[config.mk]
export PLATFORM = ihp-sg13g2
export DESIGN_NAME = uart_rx_drain_ctrl
export DESIGN_NICKNAME = d
export VERILOG_FILES = /design/src/rtl/uart_pkg.sv /design/src/rtl/uart_rx_timeout_timer.sv /design/src/rtl/uart_rx_drain_ctrl.sv
export SDC_FILE = /design/constraint.sdc
export NUM_CORES = 1
export LEC_CHECK = 0
export ABC_AREA = 1
export CORE_MARGIN = 24
export CORE_UTILIZATION = 40
export DETAILED_ROUTE_END_ITERATION = 10
export DONT_BUFFER_PORTS = 1
export PLACE_DENSITY_LB_ADDON = 0.12
export SYNTH_ARGS = -nofsm -noshare
export SYNTH_HDL_FRONTEND = slang
export SYNTH_HIERARCHICAL = 1
export SYNTH_SLANG_ARGS = --single-unit
[constraint.sdc]
create_clock -name rd_clk -period 1.16 [get_ports rd_clk]
set_input_delay 0.232 -clock rd_clk [delete_from_list [all_inputs] [get_ports rd_clk]]
set_output_delay 0.232 -clock rd_clk [all_outputs]
set_load 0.05 [all_outputs]
[src/rtl/uart_pkg.sv]
// Shared types and constants for the UART RX read-side drain controller.
package uart_pkg;

  localparam int unsigned UART_RX_DRAIN_CNT_W = 16;

  typedef enum logic [2:0] {
    StIdle,
    StFetch,
    StCapt,
    StHold,
    StFlush
  } rx_drain_state_e;

endpackage

[src/rtl/uart_rx_timeout_timer.sv]
// Saturating idle-cycle counter. Emits a single-cycle hit once the count has sat
// at TIMEOUT_CYCLES-1 for one enabled cycle; any clr or a dropped en restarts it.
module uart_rx_timeout_timer #(
  parameter int unsigned TIMEOUT_CYCLES = 4096
) (
  input  logic clk,
  input  logic rst,
  input  logic clr,
  input  logic en,
  output logic hit
);

  localparam int unsigned CntW = $clog2(TIMEOUT_CYCLES);
  localparam logic [CntW-1:0] CntMax = CntW'(TIMEOUT_CYCLES - 1);

  logic [CntW-1:0] cnt;
  logic            fired;

  // Fire once per idle stretch so the hit stays a pulse while saturated.
  assign hit = en & ~clr & ~fired & (cnt == CntMax);

  // Count enabled cycles, saturating at CntMax.
  always_ff @(posedge clk) begin
    if (rst || clr || !en) begin
      cnt   <= '0;
      fired <= 1'b0;
    end else begin
      if (cnt != CntMax) cnt <= cnt + CntW'(1);
      if (hit) fired <= 1'b1;
    end
  end

endmodule

[src/rtl/uart_rx_drain_ctrl.sv]
// UART RX read-side drain controller: prefetches one byte from the RX FIFO into
// the RBR, reports data-ready, raises avail/timeout interrupts and sequences
// software flushes. Optional feature macro: UART_RX_DRAIN_STATS_EN enables the
// delivered-byte counter; without it rx_byte_count is tied to zero.
module uart_rx_drain_ctrl
  import uart_pkg::*;
#(
  parameter int unsigned DATA_WIDTH     = 8,
  parameter int unsigned TIMEOUT_CYCLES = 4096,
  parameter int unsigned FLUSH_CYCLES   = 4
) (
  input  logic                           rd_clk,
  input  logic                           rd_rst,
  output logic                           fifo_rd_en,
  input  logic [DATA_WIDTH-1:0]          fifo_rd_data,
  input  logic                           fifo_rd_empty,
  output logic                           fifo_clear,
  input  logic                           reg_rd_req,
  output logic [DATA_WIDTH-1:0]          reg_rd_data,
  output logic                           data_ready,
  input  logic                           flush_req,
  output logic                           flush_busy,
  input  logic                           ien_avail,
  input  logic                           ien_timeout,
  output logic                           timeout_flag,
  output logic                           irq,
  output logic [UART_RX_DRAIN_CNT_W-1:0] rx_byte_count
);

  localparam int unsigned FlushCntW = $clog2(FLUSH_CYCLES + 1);
  localparam logic [FlushCntW-1:0] FlushLast = FlushCntW'(FLUSH_CYCLES - 1);

  rx_drain_state_e      state;
  logic [FlushCntW-1:0] flush_cnt;
  logic                 tmo_clr;
  logic                 tmo_en;
  logic                 tmo_hit;

  // FIFO strobes come straight from registered state: no input-to-output path.
  assign fifo_rd_en = (state == StFetch);
  assign fifo_clear = (state == StFlush);
  assign flush_busy = (state == StFlush);

  // Idle counting only while a byte is held, the FIFO is dry and nothing reads it.
  assign tmo_clr = (state == StCapt) | flush_req;
  assign tmo_en  = (state == StHold) & fifo_rd_empty & ~reg_rd_req & ~flush_req;

  uart_rx_timeout_timer #(
    .TIMEOUT_CYCLES(TIMEOUT_CYCLES)
  ) u_timer (
    .clk(rd_clk),
    .rst(rd_rst),
    .clr(tmo_clr),
    .en (tmo_en),
    .hit(tmo_hit)
  );

  // Drain FSM with registered holding register and status flags.
  always_ff @(posedge rd_clk) begin
    if (rd_rst) begin
      state        <= StIdle;
      flush_cnt    <= '0;
      reg_rd_data  <= '0;
      data_ready   <= 1'b0;
      timeout_flag <= 1'b0;
    end else if (flush_req) begin
      // Flush overrides everything, including a same-cycle RBR read.
      state        <= StFlush;
      flush_cnt    <= '0;
      data_ready   <= 1'b0;
      timeout_flag <= 1'b0;
    end else begin
      case (state)
        StIdle: begin
          if (!fifo_rd_empty) state <= StFetch;
        end
        StFetch: state <= StCapt;
        StCapt: begin
          reg_rd_data <= fifo_rd_data;
          data_ready  <= 1'b1;
          state       <= StHold;
        end
        StHold: begin
          if (reg_rd_req) begin
            data_ready   <= 1'b0;
            timeout_flag <= 1'b0;
            state        <= fifo_rd_empty ? StIdle : StFetch;
          end else if (tmo_hit) begin
            timeout_flag <= 1'b1;
          end
        end
        StFlush: begin
          if (flush_cnt == FlushLast) begin
            state <= StIdle;
          end else begin
            flush_cnt <= flush_cnt + FlushCntW'(1);
          end
        end
        default: state <= StIdle;
      endcase
    end
  end

  // Interrupt is a registered OR of the enabled sources.
  always_ff @(posedge rd_clk) begin
    if (rd_rst) irq <= 1'b0;
    else        irq <= (ien_avail & data_ready) | (ien_timeout & timeout_flag);
  end

`ifdef UART_RX_DRAIN_STATS_EN
  logic rd_accept;

  // Only HOLD holds valid data, so a read there is a delivered byte.
  assign rd_accept = (state == StHold) & reg_rd_req & ~flush_req;

  // Wrapping delivered-byte counter; flushes leave it alone.
  always_ff @(posedge rd_clk) begin
    if (rd_rst)         rx_byte_count <= '0;
    else if (rd_accept) rx_byte_count <= rx_byte_count + UART_RX_DRAIN_CNT_W'(1);
  end
`else
  assign rx_byte_count = '0;
`endif

endmodule

==> results.yml <==
status:
  outcome: "finished, violations left"
  violations: "negative setup slack"
run:
  drv_cap: 0
synthesis:
  syn-instance-count: 181
  yosysWarnings: 4
  yosysSeqAreaShare: 0.5284
  synth_cell_type_count: 25
  synth.area.top_cells: "dfrbpq_1, a21oi_1, inv_1, buf_1, o21ai_1"
  synthesis.area_sq_um: 2781
  synth_largest_area_cell: "dfrbpq_1"
  synth.top_cell.area_share: 0.5284
  ys_seq_elements: 30
  synth.avg_cell_area_sq_um: 15.37
power:
  p_comb_frac: 0.062
  p_clk_frac: 0.256
  p_per_area_nw_per_um2: 607.2
  switchingPower_mw: 0.3592
  pwr-share-seq: 0.682
  leakage_nw: 207.1
  internal_power_mw: 1.720
  switching_share: 0.1728
  power_mw: 2.079
  ir_worst_vdd_mv: 2.606
route:
  drt-initial-drc-count: 81
  drtPass1Iterations: 4
  wl_metal3_microns: 2433
  wirelength_metal2_microns: 2912
  routed_via_density: 4.956
  postRouteAntennaNets: 0
  routedWlPerCell_microns: 21.97
  finalWirelength_microns: 5471
  num_vias: 1234
  remaining_drc_errors: 0
  wl_metal4_microns: 125
global_route:
  grt_max_degree: 9
  grt.metal3_usage: 0.07040
  grtUsageTotal: 0.04322
  top_usage_layer: "Metal2"
  grt_pass1_wl_microns: 8078
  use_metal2: 0.1062
  grt_use_metal4: 0.0002642
  grt_pass1_vias: 1262
  grt_antenna_before_repair: 0
  gr-total-overflow: 0
sta:
  drv_fanout: 0
  tns_ns: -0.03803
  worst_hold_slack_ns: 0.07156
  fin_ws_ns: -0.01358
  slew_violations: 0
  hold_viol_final: 0
  finalSetupViolations: 7
  tightestPinTransition_ns: 0.2773
  post-route-period-util: 1.012
  fmax_mhz: 852.1
  rsz0062_at_grt: "yes"
  fin_skew_ns: 0.004101
  relSlewSlack: 0.8894
  fin_crit_ns: 1.174
floorplanning:
  num_io_pins: 45
  die-area_sq_um: 17260
  initial_core_util: 0.4220
  die_x_microns: 131.4
  rows: 21
  tap-cell-count: 0
  die_h_microns: 131.4
  core-area_sq_um: 6592
critical_path:
  cp.required_ns: 1.25
  slowest_stage: "dfrbpq_2"
  crit_arrival_ns: 1.26
  cp_max_fo: 8
  endpoint_kind: "flip-flop"
  reg2reg_depth: 8
  path_cells: "nand2_2 > nor2b_2 > buf_1 > nand4_1 > nor3_1 > nand4_1 > buf_4 > a21oi_1"
  slowest_delay_ns: 0.19
  worstSetupPathType: "flip-flop to flip-flop"
  critPathLaunchType: "flip-flop"
  critPathMostFrequentCell: "nand4_1"
hold_path:
  hp-class: "input port to flip-flop"
  whs_path_depth: 1
placement:
  port_buffers: 0
  routabilityCongestion: 0.5957
  place_ws_ns: -0.02027
  dp_cells: 220
  dp_hpwl_microns: 4131
clocking:
  ctsHoldBuffers: 0
  clock_path_buffers: 2
  cts_buffers: 9
  htree_levels: 3
  cts_sinks: 30
  clk_pin_slew_worst_paths_ns: 0.04
  tritoncts: "built"
  insertion_delay_ns: 0.21
  root_buffer: "buf_4"
cells_and_area:
  antenna_cells: 0
  instances_no_fill: 249
  layout_common_cells: "tiehi, buf_1, inv_1"
  final_nets: 264
  drive_above_1_share: 0.1606
  syn_to_final_growth_pct: 23.09
  final_common_cell: "tiehi"
==> final cells by class <==
class / count / area (sq um)
timing repair buffer: 34 / 281.2
clock inverter: 2 / 10.89
fill: 395 / 3168
sequential: 30 / 1481
clock buffer: 9 / 130.6
multi-input combinational: 99 / 1009
tie: 46 / 333.8
inverter: 29 / 177.8
==> synth_stat cells <==
| cell | number |
|---|---|
| tielo | 1 |
| nor3_1 | 4 |
| nand2_2 | 3 |
| a22oi_1 | 1 |
| inv_4 | 1 |
| nor2b_2 | 1 |
| xnor2_1 | 7 |
| buf_8 | 1 |
| nand4_1 | 4 |
| nand2_1 | 14 |
| nand3_1 | 5 |
| nor2_2 | 1 |
| a21oi_1 | 26 |
| buf_4 | 1 |
| inv_8 | 1 |
| nor4_1 | 2 |
| inv_1 | 27 |
| xor2_1 | 3 |
| nor2_1 | 13 |
| and3_1 | 1 |
| tiehi | 2 |
| dfrbpq_1 | 30 |
| o21ai_1 | 12 |
| nor3_2 | 2 |
| buf_1 | 18 |
==> layer usage <==
metal   vias up  part of all wire
Metal5        -                 0
Metal4        0             0.023
Metal2      529              0.53
Metal1      681                 -
Metal3       24              0.44
==> state kept, by name, indices dropped and copies added (netlist names) <==
name           count
irq                1
reg_rd_data        8
data_ready         1
u_timer/fired      1
flush_cnt          3
u_timer/cnt       12
timeout_flag       1
state              3
==> worst max-delay path, delay by kind of cell (launching register included) <==
kind	cells	cell delay [ns]
compound gates	1	0.07
flops	1	0.19
simple gates	5	0.58
buf+inv	2	0.23
==> path summary, 6_finish.rpt <==
| kind | slack (ns) | start | endpoint |
|---|---|---|---|
| max | -0.01 | u_timer/cnt[3] | u_timer/cnt[3] |
| min | 0.07 | rd_rst | state[2] |
| max reg2reg | -0.01 | u_timer/cnt[3] | u_timer/cnt[3] |
| min reg2reg | 0.30 | timeout_flag | irq |
==> per-stage QoR <==
step	utilization	instance area (sq um)
2_1_floorplan	-	3094
3_3_place_gp	0.4630	3052
3_5_place_dp	0.4630	3052
4_1_cts	0.4996	3293
5_1_grt	0.5194	3424
6_report	0.5194	3424
==> logic make-up after synthesis <==
group                  synth area share
flip-flops                       0.5284
XOR/XNOR                        0.05219
AO/OA/AOI/OAI                    0.1278
AND/OR/NAND/NOR                  0.1598
buffers and inverters            0.1239
other                          0.007828
==> power by group through the flow <==
stage	combinational [mW]	sequential [mW]	clock, mW
final	0.129	1.42	0.531
after global routing	0.141	1.42	0.598
after CTS	0.120	1.42	0.555
after detailed placement	0.115	1.43	0
after global placement	0.112	1.43	0
after floorplan	0.113	1.43	0
==> what timing repair did <==
action,in CTS,in global routing
pin swaps,5,7
endpoints found under the setup margin,3,17
resized for setup,7,14
setup buffers,9,10
Note: power is estimated with default switching activity, not from simulation.
